### config.mk
export PLATFORM = asap7
export DESIGN_NAME = gate_sweep_ctrl
export DESIGN_NICKNAME = d
export VERILOG_FILES = /design/src/rtl/gate_sweep_ctrl.sv
export SDC_FILE = /design/constraint.sdc
export NUM_CORES = 1
export LEC_CHECK = 0
export CORE_MARGIN = 1.5
export CORE_UTILIZATION = 65
export CORNER = TC
export DETAILED_ROUTE_END_ITERATION = 10
export DONT_BUFFER_PORTS = 1
export GPL_ROUTABILITY_DRIVEN = 0
export PLACE_DENSITY = 0.84
export SYNTH_ARGS = -nofsm -noshare
export SYNTH_HDL_FRONTEND = slang
export SYNTH_SLANG_ARGS = --single-unit
### constraint.sdc
# times in ps, capacitances in fF
create_clock -name clk_i -period 505 [get_ports clk_i]
set_input_delay 25.25 -clock clk_i [delete_from_list [all_inputs] [get_ports clk_i]]
set_output_delay 25.25 -clock clk_i [all_outputs]
set_load 1 [all_outputs]
### src/rtl/gate_sweep_ctrl.sv
// Exhaustive sweep sequencer for an N-input AND gate under test: drives every vector, samples, counts mismatches.
// Optional build macro GSWEEP_STOP_ON_FAIL_EN ends the sweep at the first mismatch.
module gate_sweep_ctrl #(
    parameter int N_IN       = 2,
    parameter int SETTLE_CYC = 1,
    parameter int CNT_W      = 4
) (
    input  logic             clk_i,
    input  logic             rst_ni,
    input  logic             start_i,
    output logic [N_IN-1:0]  gate_in_o,
    input  logic             gate_out_i,
    output logic             busy_o,
    output logic             done_o,
    output logic             pass_o,
    output logic [CNT_W-1:0] err_cnt_o,
    output logic [N_IN-1:0]  fail_vec_o
);

    localparam int SW = (SETTLE_CYC > 1) ? $clog2(SETTLE_CYC) : 1;

    localparam logic [2:0] IDLE   = 3'd0;
    localparam logic [2:0] DRIVE  = 3'd1;
    localparam logic [2:0] SETTLE = 3'd2;
    localparam logic [2:0] SAMPLE = 3'd3;
    localparam logic [2:0] DONE   = 3'd4;

    logic [2:0]       state_q, state_d;
    logic [N_IN-1:0]  vec_q, vec_d;
    logic [N_IN-1:0]  gate_in_q, gate_in_d;
    logic [SW-1:0]    settle_q, settle_d;
    logic             busy_q, busy_d;
    logic             done_q, done_d;
    logic             pass_q, pass_d;
    logic [CNT_W-1:0] err_cnt_q, err_cnt_d;
    logic [N_IN-1:0]  fail_vec_q, fail_vec_d;
    logic             first_fail_q, first_fail_d;
    logic             mismatch;
    logic             last_vec;

    assign mismatch = (gate_out_i != (&vec_q));
    assign last_vec = (vec_q == {N_IN{1'b1}});

    always_comb begin
        state_d      = state_q;
        vec_d        = vec_q;
        gate_in_d    = gate_in_q;
        settle_d     = settle_q;
        busy_d       = busy_q;
        done_d       = 1'b0;
        pass_d       = pass_q;
        err_cnt_d    = err_cnt_q;
        fail_vec_d   = fail_vec_q;
        first_fail_d = first_fail_q;
        case (state_q)
            IDLE: begin
                if (start_i) begin
                    err_cnt_d    = '0;
                    fail_vec_d   = '0;
                    first_fail_d = 1'b0;
                    pass_d       = 1'b0;
                    vec_d        = '0;
                    state_d      = DRIVE;
                end
            end
            DRIVE: begin
                gate_in_d = vec_q;
                settle_d  = SW'(SETTLE_CYC - 1);
                busy_d    = 1'b1;
                state_d   = SETTLE;
            end
            SETTLE: begin
                if (settle_q == '0) begin
                    state_d = SAMPLE;
                end else begin
                    settle_d = settle_q - SW'(1);
                end
            end
            SAMPLE: begin
                if (mismatch) begin
                    if (err_cnt_q != {CNT_W{1'b1}}) begin
                        err_cnt_d = err_cnt_q + CNT_W'(1);
                    end
                    if (!first_fail_q) begin
                        fail_vec_d   = vec_q;
                        first_fail_d = 1'b1;
                    end
                end
`ifdef GSWEEP_STOP_ON_FAIL_EN
                if (mismatch || last_vec) begin
`else
                if (last_vec) begin
`endif
                    state_d = DONE;
                end else begin
                    vec_d   = vec_q + N_IN'(1);
                    state_d = DRIVE;
                end
            end
            DONE: begin
                // err_cnt already holds the final sample's update here
                done_d  = 1'b1;
                pass_d  = (err_cnt_q == '0);
                busy_d  = 1'b0;
                state_d = IDLE;
            end
            default: state_d = IDLE;
        endcase
    end

    always_ff @(posedge clk_i or negedge rst_ni) begin
        if (!rst_ni) begin
            state_q      <= IDLE;
            vec_q        <= '0;
            gate_in_q    <= '0;
            settle_q     <= '0;
            busy_q       <= 1'b0;
            done_q       <= 1'b0;
            pass_q       <= 1'b0;
            err_cnt_q    <= '0;
            fail_vec_q   <= '0;
            first_fail_q <= 1'b0;
        end else begin
            state_q      <= state_d;
            vec_q        <= vec_d;
            gate_in_q    <= gate_in_d;
            settle_q     <= settle_d;
            busy_q       <= busy_d;
            done_q       <= done_d;
            pass_q       <= pass_d;
            err_cnt_q    <= err_cnt_d;
            fail_vec_q   <= fail_vec_d;
            first_fail_q <= first_fail_d;
        end
    end

    assign gate_in_o  = gate_in_q;
    assign busy_o     = busy_q;
    assign done_o     = done_q;
    assign pass_o     = pass_q;
    assign err_cnt_o  = err_cnt_q;
    assign fail_vec_o = fail_vec_q;

endmodule

======== After elaboration in Yosys (flattened, before gate mapping) ========
Index checks and enable logic that the tools add are counted.
operators by class
  $add $sub $neg .......................... 3
  divide/modulo/power cells ............... 0
  $lt $le $gt $ge ......................... 0
  shifts and indexed selects .............. 0
  multipliers ............................. 0
  equal/unequal tests ..................... 13
  bitwise operators ....................... 0
  muxes and demuxes ....................... 22
  reductions and logical operators ........ 13
operators by type and width
  cell                                           count
  2-to-1 mux 4 bit                               3
  != test 2 bit, second input constant           6
  case mux 3 bit (4 select lines)                1
  2-to-1 mux 3 bit                               3
  2-to-1 mux 2 bit                               4
  case mux 1 bit (2 select lines)                4
  case mux 2 bit (2 select lines)                2
  case mux 4 bit (2 select lines)                1
  AND reduction 4 bit                            2
  nonzero test 2 bit                             4
  == test 3 x 2 -> 1 bit, second input constant  2
  AND reduction 2 bit                            3
  AND reduction 3 bit                            2
  adder 4 x 1 -> 4 bit, second input constant    1
  logical NOT 4 bit                              1
  2-to-1 mux 1 bit                               4
  != test 4 bit, second input constant           1
  == test 3 x 1 -> 1 bit, second input constant  1
  == test 3 bit, second input constant           1
  logical NOT 3 bit                              1
  adder 2 x 1 -> 2 bit, second input constant    1
  == test 2 bit, second input constant           1
  != test 1 bit                                  1
  subtractor 1 bit, second input constant        1
storage, ports and cells
  input port bits ......................... 4
  word-level logic and storage cells ...... 61
  memory bits (read-only) ................. 0
  bits in latches ......................... 0
  output and inout port bits .............. 11
  memories kept ........................... 0
  flip-flop bits (word level) ............. 18
  RAM bits ................................ 0

======== Depth between registers and ports, before layout ========
Gate-level depths: netlist of the first run.
  depth after elaboration ................. 4
  gate-level depth with buffers ........... 6
  depth with buffers taken out ............ 4

======== Least setup slack after synthesis of the first run ========
OpenSTA, ideal clock, no wires.
  path type ............................... reg-to-reg
  start point ............................. register state_q[1]
  end point ............................... register err_cnt_q[3] (netlist: err_cnt_o[3])
  arrival ................................. 198.5 ps
  stages on the path, launching flop included .. 6
  library setup time ...................... 18.8 ps
  buffers on the path ..................... 1
  clock period less this slack ............ 217.3 ps
  data required time ...................... 486.2 ps
  setup slack ............................. 287.7 ps
  path through ............................ DFFASRHQNx1 INVx1 AND3x4 BUFx6f AND4x1 OA21x2
between the ends
  word-level cells in the longest chain between the ends .. 3
  elaborated cells on any way between the ends .. 8
  those cells by class .................... 4 x eq/ne; 1 x mux; 3 x reduce/logical
RTL lines
  element                                                               line  RTL
  start: declaration                                                    28    logic [2:0] state_q, state_d;
  start signal: assignment                                              124   state_q <= state_d;
  == test 3 x 2 -> 1 bit or logical NOT 3 bit (tied branches)           55    case (state_q)
  != test 2 bit (no source line) or nonzero test 2 bit (tied branches)  --
  AND reduction 4 bit (no source line)                                  --
  end signal: assignment                                                131   err_cnt_q <= err_cnt_d;
  end: declaration                                                      35    logic [CNT_W-1:0] err_cnt_q, err_cnt_d;
Several ways; a longest one is shown, not always the timed one.
A chain may end at the register's enable or synchronous reset.

======== Worst setup path in the final report of the first run ========
  start point ............................. register vec_q[1]
  end point ............................... register err_cnt_q[3] (netlist: err_cnt_o[3])
between the ends
  word-level cells in the longest chain between the ends .. 4
RTL lines
  element                               line  RTL
  start: declaration                    29    logic [N_IN-1:0] vec_q, vec_d;
  start signal: assignment              125   vec_q <= vec_d;
  AND reduction 2 bit                   41    assign mismatch = (gate_out_i != (&vec_q));
  != test 1 bit                         41
  != test 2 bit (no source line)        --
  AND reduction 4 bit (no source line)  --
No other way between the ends.

==> results.py, run 1 <==
metrics = {
    "outcome": {
        "outcome": "finished, final reports clean",
    },
    "yosys": {
        "yosysUniqueCellTypes": 27,
        "synth_most_common_cell": "DFFASRHQNx1",
        "synth_seq_cells": 17,
        "synthArstFlopShare": 1.000,
        "synth_area_leader_cell": "DFFASRHQNx1",
        "synth_area_um2": 13.90,
        "yosysTopAreaCellShare": 0.4638,
        "synthCells": 93,
        "synth_seq_area_share": 0.4638,
        "synth_flop_cell": "DFFASRHQNx1",
        "ys_top_cells_by_area": "DFFASRHQNx1 (46%), AOI211x1 (6.3%), INVx1 (4.7%)",
        "yosys-top-cells-count": "DFFASRHQNx1 (17), INVx1 (15), OA21x2 (6)",
        "synth_warnings": 1,
        "avgSynthCellArea_um2": 0.1494,
    },
    "hold_path": {
        "whs_endpoint": "pass_o$_DFFE_PN0P_",
        "hp-start": "start_i",
        "hold_depth": 3,
        "worstHoldPathType": "in -> reg",
    },
    "clock_tree": {
        "clk_latency_ps": 46,
        "clkTransAtPathRegs_ps": 32,
        "clkSinkCount": 17,
        "cts_tree": "done",
        "cts_root_buf": "BUFx2",
        "cts_inserted_buffers": 3,
        "htree_levels": 1,
        "clock_path_buffers": 2,
    },
    "final_layout": {
        "n_antenna_cell": 0,
        "multi_input_area_um2": 6.255,
        "drive_above_1_share": 0.2632,
        "nets": 119,
        "area_growth_pct": 12.90,
        "num-fill-cells": 101,
        "regArea_um2": 6.444,
    },
    "detailed_routing": {
        "vias": 913,
        "drc": 0,
        "wl_per_cell_um": 1.527,
        "drt_iter0_drc": 31,
        "postRouteAntennaNets": 0,
        "via_per_inst": 6.253,
        "wl_um": 223,
        "dr.pass1.iters": 2,
    },
    "sta": {
        "slew_viol_final": 0,
        "max_freq_mhz": 4180,
        "final.min_clock_period_ps": 239.3,
        "hold_slack_ps": 7.150,
        "max_slew_margin": 0.7119,
        "rsz0062_at_grt": "no",
        "finalSetupTns_ps": 0,
        "setup_viol": 0,
        "post-route-period-util": 0.4738,
        "fin_skew_ps": 3.755,
        "worst_pin_slew_ps": 92.18,
        "hold_violations": 0,
    },
    "setup_path": {
        "cp_data_required_time_ps": 536,
        "crit_fanout": 11,
        "cp.arrival_ps": 270,
        "cp-start-kind": "register",
        "r2r-start": "vec_q[1]$_DFFE_PN0P_",
        "reg2reg_slack_ps": 266,
        "end_kind": "register",
        "timing.rr.end": "err_cnt_o[3]$_DFFE_PN0P_",
        "critPathKind": "reg -> reg",
        "r2r_cells": 4,
    },
    "placement": {
        "hpwlAfterDp_um": 170.2,
        "io_buffers": 0,
    },
    "run": {
        "cap_violations": 0,
    },
    "pwr": {
        "power.density_nw_per_um2": 12870,
        "p_leak_nw": 9.429,
        "worst_ir_drop_vdd_mv": 3.344,
    },
    "global_routing": {
        "grt_use_total": 0.04959,
        "first_global_vias": 834,
        "gr-total-overflow": 0,
        "grt_pass1_wl_um": 366,
        "grt_max_degree": 18,
    },
    "die": {
        "die-area_um2": 58.11,
        "ios": 15,
        "die_y_um": 7.623,
        "start_util": 0.7007,
        "die_w_um": 7.623,
        "rows": 16,
        "coreArea_um2": 19.83,
    },
}
[state kept, by name, indices dropped and copies added, names as in the netlist]
name          flops
done_o            1
vec_q             2
state_q           3
fail_vec_o        2
busy_o            1
first_fail_q      1
err_cnt_o         4
gate_in_o         2
pass_o            1
[timing repair]
action                     CTS  global route
hold endpoints to repair    20             0
hold buffers                 4             0
setup endpoints to repair    0             0
resized for setup            0             0
setup buffers                0             0
[power by group]
group	switching [mW]	total (mW)	leakage (nW)	internal, mW
logic	0.0506	0.0983	6.26	0.0477
clock network	0.0136	0.0207	0.307	0.00711
registers	0.0222	0.0829	2.86	0.0606
[metal layers]
metal | GRT usage | vias to the layer above | wire, µm
M2 | 0.1103 | 500 | 81
M1 | - | 332 | -
M3 | 0.08915 | 67 | 104
M5 | 0.02511 | 0 | 12
M6 | 0 | 0 | 0
M4 | 0.02047 | 14 | 25
M7 | 0 | - | 0
[cells by family (layout without fill, tap and decap cells)]
logic type	after synthesis	count (layout)	synth area share
buffers and inverters	19	24	0.08290
AND/OR/NAND/NOR	34	34	0.2508
flip-flops	17	17	0.4638
AO/OA/AOI/OAI	20	20	0.1752
other	1	17	0.003148
XOR/XNOR	2	2	0.02413
[worst max path at each step]
stage,from,end
global placement,vec_q[1]$_DFFE_PN0P_,err_cnt_o[1]$_DFFE_PN0P_
floorplan,state_q[1]$_DFFE_PN0P_,err_cnt_o[3]$_DFFE_PN0P_
finish,vec_q[1]$_DFFE_PN0P_,err_cnt_o[3]$_DFFE_PN0P_
CTS,vec_q[1]$_DFFE_PN0P_,err_cnt_o[3]$_DFFE_PN0P_
detailed placement,vec_q[1]$_DFFE_PN0P_,err_cnt_o[2]$_DFFE_PN0P_
global route,vec_q[1]$_DFFE_PN0P_,err_cnt_o[2]$_DFFE_PN0P_
[cell usage in the layout (no fill, tap or decap)]
master and n:
DFFASRHQNx1 17, TIEHIx1 17, INVx1 15, BUFx2 7, OA21x2 6, OR3x1 5
NAND2x1 5, NOR2x1 5, AOI211x1 5, AO21x1 4, AND2x2 4, AND4x1 3
OR3x2 3, AND2x4 2, AOI21x1 2, AND4x2 2, OR2x6 1, INVx2 1
AND3x4 1, XNOR2x1 1, OR4x1 1, AND3x1 1, AOI22x1 1, OAI21x1 1
AND5x1 1, AO21x2 1, XOR2x2 1, INVx4 1
[worst max-delay path: stages, from the launching register on]
cell and delay, ps:
DFFASRHQNx1 76, OR2x6 37, XNOR2x1 46, AND4x1 41, OA21x2 21
[layout make-up]
class	instances	area share
clock buffer	3	0.01394
tap	32	0.05948
timing repair buffer	4	0.01859
clock inverter	1	0.005576
tie	17	0.04740
multi-input combinational	56	0.3987
inverter	16	0.04554
sequential	17	0.4108
[stage by stage]
step	worst slack [ps]	instance area (µm²)	util	power, mW	instances
final	265.7	15.69	0.7912	0.2019	146
after global placement	277.2	15.09	0.7610	0.1791	138
after CTS	267.5	15.69	0.7912	0.2024	146
after detailed placement	275.6	15.09	0.7610	0.1808	138
after floorplan	287.7	14.59	-	0.1794	109
after global routing	260.9	15.69	0.7912	0.2102	146
No activity file was read; power rests on OpenSTA's default activity.
==> inputs of run 2 (changes only) <==
- CORE_UTILIZATION: 65 -> 55
- PLACE_DENSITY: 0.84 -> 0.76
- clock period: 505 -> 195 ps (I/O delays scaled with it)
==> run 2 against run 1 <==
The run now ends with setup timing unresolved. Core utilization fell by 2.1 points. Critical endpoint is now err_cnt_o[1]$_DFFE_PN0P_. Worst setup slack got worse by 280 ps. Sequential power increased by 140%. Highest routed layer unchanged. Flip-flop and latch count did not move. Register-to-register slack worse by 280 ps. Combinational power grew to 3.8 times the previous value. Global-route usage rose by 0.44 points. Design area grew 19%. Via count increased by 14%. Clock power increased to 2.5 times the previous value.
==> results.py, run 2 (same netlist as run 1, synthesis figures left out) <==
metrics = {
    "setup_path": {
        "timing.rr.end": "err_cnt_o[1]$_DFFE_PN0P_",
        "critPathKind": "reg -> reg",
        "reg2reg_slack_ps": -17,
        "end_kind": "register",
        "r2r_cells": 4,
        "path_buf_inv": 1,
        "slowest_delay_ps": 83,
        "cp_slowest_cell": "DFFASRHQNx1",
        "r2r-start": "state_q[1]$_DFFE_PN0P_",
        "crit_fanout": 7,
        "cp-start-kind": "register",
        "critPathTopFamily": "simple AND/OR/NAND/NOR gates",
        "path_cells": "INVx2 -> AND3x4 -> AND4x2 -> OR3x2",
        "cp_data_required_time_ps": 224,
        "cp.arrival_ps": 241,
    },
    "hold_path": {
        "whs_endpoint": "err_cnt_o[3]$_DFFE_PN0P_",
        "hold_depth": 4,
        "worstHoldPathType": "in -> reg",
        "hp-start": "start_i",
    },
    "die": {
        "die-area_um2": 64.42,
        "coreArea_um2": 24.14,
        "start_util": 0.5755,
        "die_w_um": 8.026,
        "ios": 15,
        "die_y_um": 8.026,
        "rows": 18,
    },
    "sta": {
        "hold_slack_ps": 2.346,
        "rsz0062_at_grt": "yes",
        "worst_pin_slew_ps": 72.83,
        "finalSetupTns_ps": -115.9,
        "max_slew_margin": 0.7724,
        "hold_violations": 0,
        "timing.final.ws_setup_ps": -16.93,
        "fin_skew_ps": 3.165,
        "post-route-period-util": 1.087,
        "final.min_clock_period_ps": 211.9,
        "max_freq_mhz": 4719,
        "slew_viol_final": 0,
        "setup_viol": 12,
    },
    "final_layout": {
        "num-fill-cells": 107,
        "n_antenna_cell": 0,
        "nets": 144,
        "final_common_cell": "BUFx3",
        "final_cell_mix": "BUFx3 (18), DFFASRHQNx1 (17), TIEHIx1 (17)",
        "drive_above_1_share": 0.4317,
        "multi_input_area_um2": 6.955,
        "finish.utilization": 0.7705,
        "regArea_um2": 6.444,
        "fin_cells": 175,
        "area_growth_pct": 33.89,
        "largest_reg_flops": 4,
        "design_area_um2": 18.60,
    },
    "pwr": {
        "p_leak_nw": 13.26,
        "power.density_nw_per_um2": 33670,
        "worst_ir_drop_vdd_mv": 15.61,
        "power_mw": 0.6264,
    },
    "clock_tree": {
        "cts_root_buf": "BUFx2",
        "clk_latency_ps": 44,
        "clock_path_buffers": 2,
        "cts_tree": "done",
        "clkSinkCount": 17,
        "clkTransAtPathRegs_ps": 29,
        "cts_inserted_buffers": 3,
        "htree_levels": 1,
    },
    "global_routing": {
        "first_global_vias": 931,
        "use_m3": 0.1047,
        "grt_max_degree": 18,
        "grt_busiest_layer": "M2",
        "grt_use_total": 0.05401,
        "grt_util_m2": 0.1230,
        "grt_pass1_wl_um": 457,
        "gr-total-overflow": 0,
        "grt_use_m4": 0.01674,
    },
    "placement": {
        "placed_cell_area_um2": 16.75,
        "place_ws_ps": -22.49,
        "hpwlAfterDp_um": 181.9,
        "place_inst": 158,
        "io_buffers": 0,
    },
    "detailed_routing": {
        "postRouteAntennaNets": 0,
        "dr.pass1.iters": 2,
        "wl_um": 269,
        "wl_per_cell_um": 1.537,
        "drc": 0,
        "vias": 1037,
        "via_per_inst": 5.926,
        "drt_iter0_drc": 9,
    },
    "outcome": {
        "outcome": "finished, violations left",
        "violations": "setup timing",
    },
    "run": {
        "cap_violations": 0,
    },
}
run 2: worst min-delay path, cell delays in order:
cell	delay (ps)
AND2x2	18
BUFx3	16
NAND2x1	7
OA21x2	15
run 2: repair_timing:
item	4_1_cts	5_1_grt
endpoints found under the setup margin	12	14
gates cloned	2	0
hold endpoints to repair	21	0
hold buffers	7	0
pin swaps	8	6
resized for setup	3	3
setup buffers	3	1
run 2: worst max-delay path by stage:
| stage | endpoint | cells past startpoint | start |
|---|---|---|---|
| 2_1_floorplan | err_cnt_o[3]$_DFFE_PN0P_ | 5 | vec_q[1]$_DFFE_PN0P_ |
| 3_3_place_gp | err_cnt_o[1]$_DFFE_PN0P_ | 4 | vec_q[0]$_DFFE_PN0P_ |
| 3_5_place_dp | err_cnt_o[1]$_DFFE_PN0P_ | 4 | vec_q[0]$_DFFE_PN0P_ |
| 4_1_cts | err_cnt_o[2]$_DFFE_PN0P_ | 4 | state_q[1]$_DFFE_PN0P_ |
| 5_1_grt | err_cnt_o[1]$_DFFE_PN0P_ | 4 | state_q[1]$_DFFE_PN0P_ |
| 6_report | err_cnt_o[1]$_DFFE_PN0P_ | 4 | state_q[1]$_DFFE_PN0P_ |
run 2: final cells by class:
| type | instances | area share |
|---|---|---|
| multi-input cells | 58 | 0.3738 |
| flip-flops and latches | 17 | 0.3464 |
| repair buffers | 27 | 0.1277 |
| well taps | 36 | 0.05643 |
| inverters | 16 | 0.03997 |
| tie cells | 17 | 0.03997 |
| clock buffers | 4 | 0.01567 |
run 2: where the power goes:
part | leakage [nW] | internal, mW | switching [mW]
registers | 2.86 | 0.157 | 0.0447
clock network | 0.273 | 0.0209 | 0.0311
logic | 10.1 | 0.200 | 0.173
total | 13.3 | 0.377 | 0.249
run 2: metal layers:
metal	part of all wire	vias up	wire [µm]
M1	-	384	-
M6	0	0	0
M5	0.030	0	8
M2	0.38	564	102
M7	0	-	0
M3	0.49	79	131
M4	0.10	10	28
==> inputs of run 3 (changes only) <==
- RECOVER_POWER: not set -> 25
- TNS_END_PERCENT: not set -> 50
==> run 3 against run 2 <==
The run still ends with setup timing unresolved. Non-clock buffer count fell by 5. Die area is the same. Core utilization decreased by 3.5 points. Worst setup slack gained 0.59 ps. First-iteration DRC count rose by 120%. Clock skew hardly changed. Sequential share of layout area increased by 1.6 points. Sequential power is essentially flat. Clock-buffer cell count unchanged. Via count decreased by 4.1%. Global-route usage down 0.37 points. Largest cell class unchanged.
==> results.py, run 3 (same netlist as run 1, synthesis figures left out) <==
metrics = {
    "outcome": {
        "outcome": "finished, violations left",
        "violations": "setup timing",
    },
    "setup_path": {
        "crit_fanout": 7,
        "cp-start-kind": "register",
        "cp_data_required_time_ps": 224,
        "r2r_cells": 4,
        "cp.arrival_ps": 240,
        "cp_slowest_cell": "DFFASRHQNx1",
        "timing.rr.end": "err_cnt_o[3]$_DFFE_PN0P_",
        "path_cells": "INVx2 -> AND3x4 -> AND4x1 -> OA21x2",
        "slowest_delay_ps": 83,
        "reg2reg_slack_ps": -16,
        "critPathKind": "reg -> reg",
        "r2r-start": "state_q[1]$_DFFE_PN0P_",
        "end_kind": "register",
    },
    "sta": {
        "max_freq_mhz": 4732,
        "max_slew_margin": 0.7728,
        "finalSetupTns_ps": -127.3,
        "slew_viol_final": 0,
        "rsz0062_at_grt": "yes",
        "timing.final.ws_setup_ps": -16.34,
        "hold_violations": 0,
        "post-route-period-util": 1.084,
        "final.min_clock_period_ps": 211.3,
        "fin_skew_ps": 3.168,
        "worst_pin_slew_ps": 72.70,
        "setup_viol": 12,
    },
    "die": {
        "start_util": 0.5755,
        "die-area_um2": 64.42,
        "coreArea_um2": 24.14,
        "ios": 15,
        "die_y_um": 8.026,
        "rows": 18,
        "die_w_um": 8.026,
    },
    "final_layout": {
        "drive_above_1_share": 0.3881,
        "final_cell_mix": "DFFASRHQNx1 (17), TIEHIx1 (17), BUFx3 (14)",
        "multi_input_area_um2": 6.605,
        "regArea_um2": 6.444,
        "area_growth_pct": 27.80,
        "nets": 139,
        "num-fill-cells": 118,
        "largest_reg_flops": 4,
        "n_antenna_cell": 0,
        "fin_cells": 170,
    },
    "global_routing": {
        "first_global_vias": 1000,
        "grt_max_degree": 18,
        "grt_pass1_wl_um": 434,
        "gr-total-overflow": 0,
        "grt_use_total": 0.05034,
    },
    "clock_tree": {
        "cts_inserted_buffers": 3,
        "clkTransAtPathRegs_ps": 30,
        "cts_root_buf": "BUFx2",
        "clk_latency_ps": 44,
        "htree_levels": 1,
        "cts_tree": "done",
        "clock_path_buffers": 2,
        "clkSinkCount": 17,
    },
    "hold_path": {
        "worstHoldPathType": "in -> reg",
        "hp-start": "gate_out_i",
        "hold_depth": 3,
        "whs_endpoint": "err_cnt_o[3]$_DFFE_PN0P_",
    },
    "pwr": {
        "p_leak_nw": 12.19,
        "power_mw": 0.5962,
        "power.density_nw_per_um2": 33570,
        "worst_ir_drop_vdd_mv": 16.48,
    },
    "detailed_routing": {
        "via_per_inst": 5.847,
        "wl_um": 262,
        "postRouteAntennaNets": 0,
        "drt_iter0_drc": 20,
        "vias": 994,
        "drc": 0,
        "dr.pass1.iters": 2,
        "wl_per_cell_um": 1.541,
    },
    "placement": {
        "place_inst": 156,
        "io_buffers": 0,
        "hpwlAfterDp_um": 186.3,
    },
    "run": {
        "cap_violations": 0,
    },
}
run 3: cell type report:
cell class,instances,share of cell area
clock buffer,4,0.01642
inverter,16,0.04187
multi-input combinational,58,0.3719
sequential,17,0.3629
tap,36,0.05911
tie,17,0.04187
timing repair buffer,22,0.1059
run 3: worst max path at each step:
stage                                 from                       end  slack [ps]  cells past startpoint
global placement      vec_q[0]$_DFFE_PN0P_  err_cnt_o[1]$_DFFE_PN0P_         -21                      4
detailed placement    vec_q[0]$_DFFE_PN0P_  err_cnt_o[1]$_DFFE_PN0P_         -24                      4
finish              state_q[1]$_DFFE_PN0P_  err_cnt_o[3]$_DFFE_PN0P_         -16                      4
global route        state_q[1]$_DFFE_PN0P_  err_cnt_o[3]$_DFFE_PN0P_         -22                      4
CTS                 state_q[1]$_DFFE_PN0P_  err_cnt_o[1]$_DFFE_PN0P_         -18                      4
floorplan             vec_q[1]$_DFFE_PN0P_  err_cnt_o[3]$_DFFE_PN0P_         -16                      5
run 3: metrics by stage:
stage / setup slack [ps] / utilization / hold WS, ps / instance area [µm²]
after floorplan: -16.36 / - / -11.41 / 14.68
after global placement: -20.61 / 0.6866 / -11.09 / 16.58
after detailed placement: -23.84 / 0.6866 / -11.12 / 16.58
after CTS: -18.14 / 0.7319 / 7.090 / 17.67
after global routing: -22.12 / 0.7355 / 7.480 / 17.76
final: -16.34 / 0.7355 / 8.792 / 17.76
run 3: routing by layer:
metal  part of all wire  track usage  routed length, µm
M5                0.031      0.01638                  8
M3                 0.54       0.1156                142
M2                 0.33      0.09676                 87
M7                    0            0                  0
M4                0.092      0.01302                 24
M6                    0            0                  0
run 3: where the power goes:
group / switching [mW] / internal (mW) / leakage [nW]
Combinational: 0.167 / 0.178 / 9.06
Clock: 0.0319 / 0.0210 / 0.273
Sequential: 0.0419 / 0.157 / 2.86
run 3: worst max-delay path, delay by kind of cell, from the launching register on:
kind / cells / cell delay [ps]
AO/OA/AOI/OAI: 1 / 21
buffers and inverters: 1 / 23
flip-flops: 1 / 83
AND/OR/NAND/NOR: 2 / 67
run 3: what timing repair did:
item / in CTS / in global routing
setup endpoints to repair: 12 / 12
resized for setup: 1 / 0
cloned: 2 / 0
hold buffers: 7 / 0
endpoints found under the hold margin: 22 / 0
setup buffers: 0 / 1
pin swaps: 4 / 1
